## config.mk

```make
export PLATFORM = ihp-sg13g2
export DESIGN_NAME = fetch_stage
export DESIGN_NICKNAME = d
export VERILOG_FILES = /design/src/rtl/fetch_stage.sv
export SDC_FILE = /design/constraint.sdc
export NUM_CORES = 1
export LEC_CHECK = 0
export BUFFER_PORTS_ARGS = -buffer_cell sg13g2_buf_2
export CAP_MARGIN = 15
export CELL_PAD_IN_SITES_DETAIL_PLACEMENT = 1
export CELL_PAD_IN_SITES_GLOBAL_PLACEMENT = 1
export CORE_ASPECT_RATIO = 1.4
export CORE_MARGIN = 30
export CORE_UTILIZATION = 24
export DETAILED_ROUTE_END_ITERATION = 16
export PLACE_DENSITY = 0.48
export SLEW_MARGIN = 10
export SYNTH_ARGS = -nofsm -noshare
export SYNTH_HDL_FRONTEND = slang
export SYNTH_SLANG_ARGS = --single-unit
```

## constraint.sdc

```tcl
create_clock -name clk -period 2.8 [get_ports clk]
set_input_delay 0.14 -clock clk [delete_from_list [all_inputs] [get_ports clk]]
set_output_delay 0.14 -clock clk [all_outputs]
set_load 0.005 [all_outputs]
```

## src/rtl/fetch_stage.sv

```systemverilog
// Instruction fetch stage: program counter, one-cycle imem request pipeline and a 2-entry
// instruction queue feeding IF/ID. Optional halt detection is enabled by FETCH_HALT_DETECT_EN.
module fetch_stage #(
    parameter int              AW       = 9,
    parameter int              DW       = 16,
    parameter logic [AW-1:0]   RESET_PC = '0
) (
    input  logic          clk,
    input  logic          reset,
    output logic          imem_rd,
    output logic [AW-1:0] imem_addr,
    input  logic [DW-1:0] imem_data,
    input  logic          id_ready,
    output logic          if_valid,
    output logic [DW-1:0] if_inst,
    output logic [AW-1:0] if_pc,
    output logic [AW-1:0] if_pc_next,
    input  logic          redirect,
    input  logic [AW-1:0] redirect_pc,
    output logic          halted
);

    typedef enum logic [1:0] {BOOT, RUN, HALT} state_t;

    state_t        state;
    logic [AW-1:0] pc;
    logic [AW-1:0] inflight_pc;
    logic          inflight;
    logic [1:0]    count;
    logic [DW-1:0] q_inst [2];
    logic [AW-1:0] q_pc   [2];

    logic       pop;
    logic       push;
    logic       halt_hit;
    logic [2:0] occupancy;

    assign if_valid   = (count != 2'd0) && !redirect;
    assign if_inst    = q_inst[0];
    assign if_pc      = q_pc[0];
    assign if_pc_next = if_pc + {{(AW-1){1'b0}}, 1'b1};
    assign pop        = if_valid && id_ready;

    // Slots already committed (queued + returning) minus what leaves this cycle must stay below 2.
    assign occupancy = {1'b0, count} + {2'b00, inflight};
    assign imem_rd   = (state == RUN) && !redirect && (occupancy < (3'd2 + {2'b00, pop}));
    assign imem_addr = pc;

    // Responses returning while halted belong to the wrong side of the HALT and are dropped.
    assign push = inflight && !redirect && (state != HALT);

`ifdef FETCH_HALT_DETECT_EN
    assign halt_hit = push && (imem_data[DW-1 -: 3] == 3'b111);
    assign halted   = (state == HALT);
`else
    assign halt_hit = 1'b0;
    assign halted   = 1'b0;
`endif

    // NOTE: all state here uses non-blocking assignments so every register samples pre-edge values.
    always_ff @(posedge clk or negedge reset) begin
        if (!reset) begin
            state       <= BOOT;
            pc          <= RESET_PC;
            inflight    <= 1'b0;
            inflight_pc <= '0;
            count       <= 2'd0;
            // NOTE: the queue storage is reset because its head drives if_inst/if_pc directly.
            q_inst[0]   <= '0;
            q_inst[1]   <= '0;
            q_pc[0]     <= '0;
            q_pc[1]     <= '0;
        end else if (redirect) begin
            state    <= RUN;
            pc       <= redirect_pc;
            inflight <= 1'b0;
            count    <= 2'd0;
        end else begin
            inflight <= imem_rd;
            if (imem_rd) begin
                pc          <= pc + {{(AW-1){1'b0}}, 1'b1};
                inflight_pc <= pc;
            end

            case (state)
                BOOT:    state <= RUN;
                RUN:     if (halt_hit) state <= HALT;
                HALT:    state <= HALT;
                default: state <= BOOT;
            endcase

            case ({push, pop})
                2'b10: begin
                    q_inst[count[0]] <= imem_data;
                    q_pc[count[0]]   <= inflight_pc;
                    count            <= count + 2'd1;
                end
                2'b01: begin
                    q_inst[0] <= q_inst[1];
                    q_pc[0]   <= q_pc[1];
                    count     <= count - 2'd1;
                end
                2'b11: begin
                    if (count == 2'd1) begin
                        q_inst[0] <= imem_data;
                        q_pc[0]   <= inflight_pc;
                    end else begin
                        q_inst[0] <= q_inst[1];
                        q_pc[0]   <= q_pc[1];
                        q_inst[1] <= imem_data;
                        q_pc[1]   <= inflight_pc;
                    end
                end
                default: ;
            endcase
        end
    end

    no_overflow: assert property (@(posedge clk) disable iff (!reset)
        !(push && !pop && (count == 2'd2)));

endmodule

```

======== After elaboration in Yosys (flattened, before gate mapping) ========
Cells that the tools add are included.
storage, ports and cells
  register bits after elaboration ......... 73
  logic and storage cells ................. 67
  output and inout bits ................... 46
  input port bits ......................... 29
operators by class
  reductions and logical operators ........ 17
  equality and inequality tests ........... 9
  bitwise operators ....................... 2
  magnitude comparators ................... 3
  add/sub/neg operators ................... 6
  mux-type cells .......................... 21
operators with widths
  operator             number
  $mux 16              3
  $pmux 16 s3          1
  $mux 9               5
  $bwmux 32            1
  $pmux 16 s2          1
  $pmux 9 s3           1
  $add 9x1->9 const B  2
  $bwmux 18            1
  $pmux 9 s2           1
  $demux 16 s1         1
  $demux 9 s1          1
  $logic_and 1x1->1    7
  $eq 2x1->1 const B   3
  $eq 2x2->1 const B   3
  $ne 2x2->1 const B   3
  $pmux 2 s3           1
  $reduce_bool 2->1    3
  $reduce_bool 3->1    2
  $mux 2               2
  $pmux 2 s2           1
  $reduce_and 2->1     2
  $add 2x1->3          1
  $add 2x1->3 const A  1
  $lt 3x3->1           1
  other kinds (10)     10

======== Longest topological paths before layout ========
Gate-level depths: netlist of the first run.
  depth in word-level cells ............... 8
  depth in mapped cells ................... 8
  gate-level depth less buffers ........... 5

======== Worst setup path before layout of the first run ========
OpenSTA, ideal clock, no wires.
  path type ............................... reg2reg
  start point ............................. reg inflight
  end point ............................... reg inflight_pc[4]
  required time ........................... 2.678 ns
  period minus slack after synthesis ...... 0.984 ns
  path slack .............................. 1.816 ns
  library setup time ...................... 0.122 ns
  data arrival time ....................... 0.861 ns
  path buffers ............................ 2
  cell stages (with the launch flop) ...... 8
  cells stage by stage .................... dfrbpq_1 nand2b_1 a21oi_1 o21ai_1 buf_4 nor2_1 buf_4 mux2_1
between the ends
  word-level cells in the longest chain between the ends .. 4
ends and longest elaborated chain
  item                               line  text
  start, declared                    28    logic inflight;
  start signal, assigned             79    inflight <= imem_rd;
  $add 2x1->3                        45    assign occupancy = {1'b0, count} + {2'b00, inflight};
  $lt 3x3->1                         46    assign imem_rd = (state == RUN) && !redirect && (occupancy < (3'd2 + {2'b00, pop}));
  $logic_and 1x1->1                  46
  named net imem_rd                  10    output logic imem_rd,
  $reduce_and 2->1 (no source line)  n/a
  end signal, assigned               82    inflight_pc <= pc;
  end, declared                      27    logic [AW-1:0] inflight_pc;
The timed path passes the listed nets, and every way through them passes these cells.
A chain may end at the register's enable or synchronous reset.

======== Final worst setup path of the first run ========
  start point ............................. reg count[0]
  end point ............................... out imem_rd
between the ends
  word-level cells in the longest chain between the ends .. 6
  elaborated cells on any way between the ends .. 7
  those cells by class .................... 2 x add/sub; 1 x order compare; 4 x reduce/logical
ends and longest elaborated chain
  item                    line  text
  start, declared         29    logic [1:0] count;
  start signal, assigned  96    count <= count + 2'd1;
  start signal, assigned  101   count <= count - 2'd1;
  $reduce_bool 2->1       38    assign if_valid = (count != 2'd0) && !redirect;
  $logic_and 1x1->1       38
  $logic_and 1x1->1       42    assign pop = if_valid && id_ready;
  $add 2x1->3             46
  $lt 3x3->1 *            46
  $logic_and 1x1->1 *     46
  end, declared           10
Mark *: on every way between the ends. The rest lies on a longest branch, timed or not.

==> flow_summary.ini, run 1 <==
[status]
outcome = finished, violations left
violations = max-fanout violations

[pwr]
ir_drop_mv = 4.07
p_sw_w = 0.000666
power.leakage_nw = 1200
pwr-share-comb_pct = 12.4
swShare_pct = 19.0
power_frac_clock_pct = 34.7
finalPower_w = 0.00351
powerDensity_nw_per_um2 = 459
p_int_w = 0.00284
p_seq_share_pct = 52.9

[clock_network]
cts_hold_buf = 0
cts_root_buf = buf_8
clockBufferDepth = 2
cts-resized-gates = 0
cts_tree = done
postCtsSetupBuffers = 0
h-tree-depth = 4
cts.clk_slew.worst_paths_ps = 30
clk_latency_ps = 290
cts_sinks = 73
cts_buffers = 17

[run]
drv_cap = 0

[routing]
first_pass_iters = 4
drt-initial-drc-count = 80
drc = 0
vias = 2637
wl_um = 13700
drt-vias-per-instance = 6.20
antenna_left = 0
wl_per_cell_um = 32.3

[synthesis]
ys_seq_elements = 73
synth_area_leader_cell = dfrbpq_1
ys_warn_count = 1
synthCells = 338
synth-seq-area-share_pct = 55.2
syn-cell-area_um2 = 6470
synthTopCellsByArea = dfrbpq_1 55%, mux2_1 9.5%, a22oi_1 4.2%, a21oi_1 4.1%, nor2_1 3.9%
dominantRegCellSynth = dfrbpq_1
yosys.area.top_type_share_pct = 55.2
synth_cell_types = 30
synth_nets = 367
avgSynthCellArea_um2 = 19.2

[place]
port_buffers = 73
place_area_um2 = 6850
placed_cells = 401
gp_congestion = 0.506
hpwl_um = 11000

[critical_path]
cp-end-kind = output port
crit_path_start_kind = register
worstSetupPathType = register to output port
worstPathRequired_ps = 2660
arrival_ps = 1410
crit_fanout = 8

[global_route]
grtUsageTotal_pct = 3.79
grt_pass1_wl_um = 21000
grt_util_metal3_pct = 5.86
grt_start_max_net_pins = 17
antenna_found_initial = 0
grtUsagemetal4_pct = 0
metal2_usage_pct = 9.68
grt_overflow = 0
grt_pass1_vias = 2954
grt.busiest_layer = Metal2

[sta]
fmax_mhz = 645
worst_slew_pin_slew_ps = 309
rsz0062_at_grt = no
finClkSkew_ps = 4.35
slew_headroom_pct = 87.7
setup_tns_ps = 0
drv_fanout = 1
finalHoldViolCount = 0
setup_viol = 0
min_period_ps = 1550
fin_crit_sh_pct = 55.4
slew_viol_final = 0

[cells_and_area]
drive_gt1_share_pct = 22.1
area_growth_pct = 18.0
final_cell_area_um2 = 7640
stdcell_count = 425
num_antenna_cells = 0
nets = 449

[floorplanning]
floorplan.initialDensity_pct = 24.3
row_count = 51
dieHeight_um = 254
die_x_um = 199
core-area_um2 = 26600
fp.dieArea_um2 = 50600
tapCellCount = 0
io_pins = 75

[worst_hold_path]
hp-class = input pin to register
## layout make-up
class	instances	area (µm²)
fill	1897	19000
sequential	73	3580
multi-input combinational	210	2290
timing repair buffer	111	940
clock buffer	17	749
clock inverter	7	38.1
inverter	6	34.5
tie	1	7.26
## placed cells by master (no fill, tap or decap), drive strengths merged
cell    Yosys  routed
and2        2       2
nand3      13      13
xnor2       6       6
or4         8       8
dfrbpq     73      73
and3        1       1
nand3b      2       2
a21o        1       1
buf        48     128
nand2b      3       3
nand4       3       3
nand2      18      18
nor2b       8       8
or2         2       2
o21ai      14      14
mux2       34      34
tielo       1       1
inv         6      13
a22oi      25      25
a21oi      30      30
xor2        4       4
nor2       35      35
nor3        1       1
## flip-flops by register name, indices dropped and copies added, names as in the netlist
name         count
inflight_pc      9
q_pc             9
if_inst         16
q_inst          16
inflight         1
state            2
imem_addr        9
count            2
if_pc            9
## power by group through the flow
stage	clock (W)	sequential [W]	combinational, W
after floorplan	0	0.00183	0.000282
after global placement	0	0.00187	0.000442
after detailed placement	0	0.00187	0.000448
after CTS	0.00124	0.00186	0.000453
after global routing	0.00129	0.00188	0.000495
final	0.00122	0.00186	0.000434
## per-stage QoR
stage          setup WS (ps)  hold slack, ps  util [%]
3_5_place_dp            1340             257      25.7
6_report                1250            23.5      28.7
2_1_floorplan           1820             237         -
4_1_cts                 1170            10.5      28.7
5_1_grt                 1040            2.54      28.7
3_3_place_gp            1370             248      25.7
## worst paths after layout
path / slack, ps / startpoint / depth (start not counted) / end
setup / recovery: 1250 / count[0] / 6 / imem_rd
hold / removal: 20 / redirect_pc[0] / 3 / imem_addr[0]
max in group asynchronous: 2030 / reset / 4 / q_inst[2]
min in group asynchronous: 70 / reset / 1 / q_inst[15]
hold reg to reg: 260 / state[0] / 1 / state[1]
setup reg to reg: 1340 / state[0] / 8 / if_inst[15]
## critical path: stages, from the launching register on
cell	delay, ps
dfrbpq_1	180
buf_1	140
a21oi_1	100
o21ai_1	130
nor2_1	180
buf_1	240
buf_2	140
## layer usage
layer / vias up / wire, µm / part of all wire [%]
Metal5: - / 0 / 0
Metal3: 16 / 5960 / 43
Metal2: 1232 / 7730 / 56
Metal1: 1389 / - / -
Metal4: 0 / 41 / 0.30
## synthesized netlist by cell type (3+ instances only)
master / instances
o21ai_1: 14
inv_1: 5
nor2b_1: 8
a22oi_1: 25
xor2_1: 4
buf_1: 32
buf_2: 3
dfrbpq_1: 73
mux2_1: 34
or4_1: 8
nand4_1: 3
a21oi_1: 29
nor2_1: 35
buf_4: 5
buf_8: 6
nand2_1: 18
nand3_1: 13
xnor2_1: 6
## cells by family (layout without fill, tap and decap cells)
group / after synthesis / count (layout) / share of synthesized area, %
AO/OA/AOI/OAI: 70 / 70 / 10.6
buffers and inverters: 54 / 141 / 9.25
XOR/XNOR: 10 / 10 / 2.24
other: 1 / 1 / 0.112
flip-flops: 73 / 73 / 55.2
multiplexers: 34 / 34 / 9.53
AND/OR/NAND/NOR: 96 / 96 / 13.0
No activity file was read; power rests on OpenSTA's default activity.
==> run 2, diff against run 1 <==
ABC_AREA = 1   (was unset)
PLACE_DENSITY = 0.51   (was 0.48)
clock period = 1.28 ns   (was 2.8 ns; I/O delays follow)
==> run 2 against run 1 <==
The flow still finishes with violations (max-fanout violations). Combinational power grew to 7.0 times the previous value. Sequential share of layout area is 7.5 points lower. Clock power is 120% higher. Sequential power grew to 2.6 times the previous value. Area after synthesis is 4.1% higher. Via count is 23% higher. Non-clock buffer count is 65 higher. Synthesized cell count is 35% higher. Cell count is 43% higher. First-iteration DRC count is 54% higher. Clock skew hardly changed. Critical path type unchanged.
==> flow_summary.ini, run 2 <==
[routing]
drc = 0
antenna_left = 0
metal3_length_um = 6690
metal2Wirelength_um = 9110
wl_um = 15800
first_pass_iters = 4
route.metal4.wl_um = 26
drt-vias-per-instance = 5.35
vias = 3246
wl_per_cell_um = 26.1
drt-initial-drc-count = 123
highest_layer = Metal4

[synthesis]
yosys.area.top_type_share_pct = 53.0
synthTopCellsByArea = dfrbpq_1 53%, nand2_1 9.9%, o21ai_1 6.9%, nor2_1 6.5%, a21oi_1 4.0%
synth_cell_types = 24
synth_area_leader_cell = dfrbpq_1
yosys-top-cells-count = 92 x nand2_1, 73 x dfrbpq_1, 60 x nor2_1, 51 x o21ai_1, 41 x inv_1
syn-cell-area_um2 = 6740
synth.most_common_cell = nand2_1
synthCells = 456
synth_nets = 485
dominantRegCellSynth = dfrbpq_1
synth-seq-area-share_pct = 53.0
ys_seq_elements = 73
avgSynthCellArea_um2 = 14.8
ys_warn_count = 1

[clock_network]
clk_latency_ps = 300
clockBufferDepth = 2
cts_sinks = 73
cts_root_buf = buf_8
h-tree-depth = 4
cts_tree = done
cts.clk_slew.worst_paths_ps = 30
cts_buffers = 17

[pwr]
pwr-share-comb_pct = 28.7
swShare_pct = 25.6
power.leakage_nw = 1180
p_int_w = 0.00784
powerDensity_nw_per_um2 = 1160
finalPower_w = 0.0105
p_sw_w = 0.00270
ir_drop_mv = 10.5
p_seq_share_pct = 46.0
power_frac_clock_pct = 25.3

[global_route]
grt_start_max_net_pins = 17
grt_overflow = 0
grt_pass1_wl_um = 24500
grtUsageTotal_pct = 4.21
antenna_found_initial = 0
grt_pass1_vias = 3608

[critical_path]
arrival_ps = 1140
worstPathRequired_ps = 1220
reg2reg_from = count[0]
worstRegToRegCells = 9
crit_fanout = 2
r2r_end = q_inst[2]
crit_path_start_kind = register
cp-end-kind = output port
startpoint = if_pc[1]
rrSetupSlack_ps = 90
worstSetupEndpoint = if_pc_next[7]
worstSetupPathType = register to output port

[place]
port_buffers = 73
hpwl_um = 12500
pre_cts_ws_ps = -13.8
gp_congestion = 0.518

[floorplanning]
die_x_um = 202
core-area_um2 = 27700
io_pins = 75
fp.dieArea_um2 = 52100
row_count = 52
tapCellCount = 0
dieHeight_um = 258
floorplan.initialDensity_pct = 24.3

[sta]
rsz0062_at_grt = yes
finClkSkew_ps = 3.92
slew_viol_final = 0
setup_viol = 0
hold_ws_ps = 130
drv_fanout = 1
fmax_mhz = 828
fin_crit_sh_pct = 94.4
min_period_ps = 1210
finalHoldViolCount = 0
worst_slew_pin_slew_ps = 280
setup_ws_ps = 71.8
slew_headroom_pct = 88.8

[run]
drv_cap = 0

[cells_and_area]
num_antenna_cells = 0
nets = 631
multi_input_comb_area_um2 = 2550
mostFrequentLayoutCell = buf_2
drive_gt1_share_pct = 24.9
area_growth_pct = 35.2
final_cell_mix = 88 x buf_2, 84 x nand2_1, 68 x dfrbpq_1
nFillCells = 2003
regArea_um2 = 3590

[worst_hold_path]
hp-class = input pin to register

[status]
violations = max-fanout violations
outcome = finished, violations left
run 2: power groups by stage:
stage / logic (W) / clock network, W / registers [W]
2_1_floorplan: 0.00162 / 0 / 0.00475
3_3_place_gp: 0.00282 / 0 / 0.00485
3_5_place_dp: 0.00285 / 0 / 0.00487
4_1_cts: 0.00298 / 0.00273 / 0.00486
5_1_grt: 0.00344 / 0.00283 / 0.00495
6_report: 0.00302 / 0.00267 / 0.00485
run 2: worst max-delay path: stages, from the launching register on:
cell	delay, ps
dfrbpq_2	190
nand2_2	60
nor2_2	70
nand2_2	60
nor2_2	70
nand2_2	60
nor2_2	60
buf_1	80
xnor2_1	90
buf_2	100
run 2: per-layer routing:
layer / vias up / global-route usage, %
Metal2: 1448 / 11.1
Metal3: 9 / 6.36
Metal5: - / 0
Metal4: 0 / 0
Metal1: 1789 / -
run 2: area by class of cell:
type / count / share of cell area [%]
inverter: 41 / 2.51
tie: 1 / 0.0796
timing repair buffer: 176 / 21.5
clock buffer: 17 / 8.22
multi-input combinational: 292 / 28.0
clock inverter: 7 / 0.418
sequential: 73 / 39.3
run 2: what timing repair did:
item	in CTS	in global routing
setup buffers	5	10
setup endpoints to repair	11	53
pin swaps	3	7
hold buffers	26	0
gates resized for setup	13	31
hold endpoints to repair	42	0
run 2: per-stage QoR:
step	std cells	area, µm²	util [%]	TNS (ps)
after CTS	598	8910	32.1	-10.3
after detailed placement	543	7630	27.5	-49.5
after global placement	543	7630	27.5	0
after global routing	607	9120	32.9	-138
final	607	9120	32.9	0
after floorplan	456	6740	-	0
run 2: cell families (layout without fill, tap and decap cells):
logic type	count (synthesis)	in the layout	share of synthesized area, %
AOI/OAI and AO/OA	89	89	12.2
xor gates and xnor gates	11	11	2.37
buffers and inverters	90	241	9.96
DFF	73	73	53.0
muxes	2	2	0.538
other	1	1	0.108
and+or+nand+nor	190	190	21.7
run 2: worst min-delay path by stage:
stage / from / to / depth (start not counted)
final: redirect / imem_addr[4] / 5
after global routing: redirect / imem_addr[5] / 5
after CTS: redirect / imem_addr[3] / 5
after detailed placement: imem_data[6] / q_inst[6] / 3
after global placement: imem_data[2] / q_inst[2] / 3
after floorplan: reset / count[0] / 0
==> run 3, diff against run 2 <==
ABC_AREA = unset   (was 1)
PLACE_DENSITY = 0.5   (was 0.51)
==> run 3 against run 2 <==
The flow still finishes with violations (max-fanout violations). Register-to-register slack improved by 40 ps. Utilization is 1.9 points lower. Cell area decreased by 9.4%. Critical path depth down 3. Sequential share of layout area increased by 4.0 points. Cell count fell by 23%. Combinational power shrank 66%. Worst setup slack improved by 23 ps. Count of clock-buffer cells in the layout is the same. Worst hold slack worse by 120 ps. Non-clock buffer count decreased by 21. Routed wire length decreased by 13%. Critical path type unchanged. Highest routed layer unchanged.
==> flow_summary.ini, run 3 (same netlist as run 1, synthesis figures left out) <==
[status]
outcome = finished, violations left
violations = max-fanout violations

[pwr]
p_int_w = 0.00630
swShare_pct = 18.6
power.leakage_nw = 1170
ir_drop_mv = 12.6
power_frac_clock_pct = 34.2
pwr-share-comb_pct = 13.5
powerDensity_nw_per_um2 = 936
p_seq_share_pct = 52.3
p_sw_w = 0.00144

[routing]
drt-initial-drc-count = 90
drt-vias-per-instance = 5.79
vias = 2714
wl_per_cell_um = 29.2
wl_um = 13700
drc = 0
first_pass_iters = 4
antenna_left = 0

[sta]
drv_fanout = 1
min_period_ps = 1190
setup_ws_ps = 94.8
slew_headroom_pct = 91.0
finClkSkew_ps = 4.88
fmax_mhz = 844
rsz0062_at_grt = yes
setup_viol = 0
worst_slew_pin_slew_ps = 226
setup_tns_ps = 0
finalHoldViolCount = 0
hold_ws_ps = 11.2
slew_viol_final = 0
fin_crit_sh_pct = 92.6

[critical_path]
cp-end-kind = output port
max_stage_delay_ps = 180
worstPathRequired_ps = 1220
crit_path_start_kind = register
arrival_ps = 1120
crit_chain = nand3_1 > nor2_2 > and3_1 > nand3_1 > xnor2_1 > buf_2
crit_top_cell = nand3_1
worstSetupPathType = register to output port
slowest_stage = dfrbpq_1
crit_fanout = 2

[floorplanning]
die_x_um = 199
tapCellCount = 0
io_pins = 75
row_count = 51
dieHeight_um = 254
floorplan.initialDensity_pct = 24.3
core-area_um2 = 26600
fp.dieArea_um2 = 50600

[global_route]
grtUsageTotal_pct = 3.71
grt_pass1_wl_um = 20900
grt_start_max_net_pins = 17
grt_pass1_vias = 3053
antenna_found_initial = 0
grt_overflow = 0

[cells_and_area]
nets = 493
final_cell_mix = 83 x buf_2, 70 x dfrbpq_1, 44 x buf_1
area_growth_pct = 27.7
drive_gt1_share_pct = 24.3
mostFrequentLayoutCell = buf_2
nFillCells = 1871
num_antenna_cells = 0

[place]
gp_congestion = 0.504
port_buffers = 73
hpwl_um = 10600
pre_cts_ws_ps = 84.8

[clock_network]
clockBufferDepth = 2
cts_buffers = 17
h-tree-depth = 4
cts.clk_slew.worst_paths_ps = 30
cts_sinks = 73
cts_root_buf = buf_8
cts_tree = done
clk_latency_ps = 290

[worst_hold_path]
hp-class = input pin to register

[run]
drv_cap = 0
==> run 3: cell count changes in the layout (fill, tap and decap cells not counted), sizes merged, moves of 20 or more <==
cell	delta
nand2	-74
o21ai	-37
mux2	+32
inv	-35
nor2	-25
buf	-20
==> run 3: what timing repair did <==
item | 4_1_cts | 5_1_grt
setup buffers | 9 | 4
hold endpoints to repair | 32 | 0
pin swaps | 5 | 5
endpoints found under the setup margin | 4 | 13
resized for setup | 4 | 11
hold buffers | 25 | 0
==> run 3: final cells by class <==
class | instances | area (µm²) | area share (%)
Sequential cell | 73 | 3580 | 43.3
Multi-Input combinational cell | 210 | 2310 | 28.0
Timing Repair Buffer | 155 | 1540 | 18.7
Clock buffer | 17 | 749 | 9.07
Clock inverter | 7 | 38.1 | 0.461
Inverter | 6 | 34.5 | 0.417
Tie cell | 1 | 7.26 | 0.0878
==> run 3: stage by stage <==
stage | total power, W | utilization [%] | std cells | instance area (µm²)
floorplan | 0.00461 | - | 338 | 6470
global placement | 0.00505 | 26.0 | 408 | 6930
detailed placement | 0.00507 | 26.0 | 408 | 6930
CTS | 0.00784 | 30.8 | 466 | 8200
global route | 0.00808 | 31.0 | 469 | 8260
finish | 0.00774 | 31.0 | 469 | 8260
==> run 3: final timing paths <==
check,startpoint,end,slack (ps),depth (start not counted)
min in group asynchronous,reset,if_pc[0],40,1
worst min-delay path,redirect,state[0],10,3
worst min register to register,state[0],state[1],270,1
worst max register to register,state[0],if_inst[12],130,6
worst max-delay path,if_pc[0],if_pc_next[8],90,6
max in group asynchronous,reset,if_inst[4],850,3
==> run 3: routing by layer <==
layer | global-route usage [%] | vias to the layer above | routed length (µm) | share of wire [%]
Metal2 | 9.04 | 1235 | 7480 | 55
Metal5 | 0 | - | 0 | 0
Metal4 | 0 | 0 | 42 | 0.31
Metal3 | 6.09 | 6 | 6180 | 45
Metal1 | - | 1473 | - | -
==> run 3: critical path, delay by kind of cell (launching register included) <==
family / cells / cell delay, ps
XOR/XNOR: 1 / 120
flip-flops: 1 / 180
AND/OR/NAND/NOR: 4 / 440
buffers and inverters: 1 / 90
==> run 3: power groups by stage <==
stage	clock network (W)	logic [W]	registers, W
5_1_grt	0.00279	0.00119	0.00410
3_3_place_gp	0	0.000974	0.00408
3_5_place_dp	0	0.000980	0.00409
2_1_floorplan	0	0.000617	0.00399
6_report	0.00265	0.00104	0.00405
4_1_cts	0.00271	0.00108	0.00406
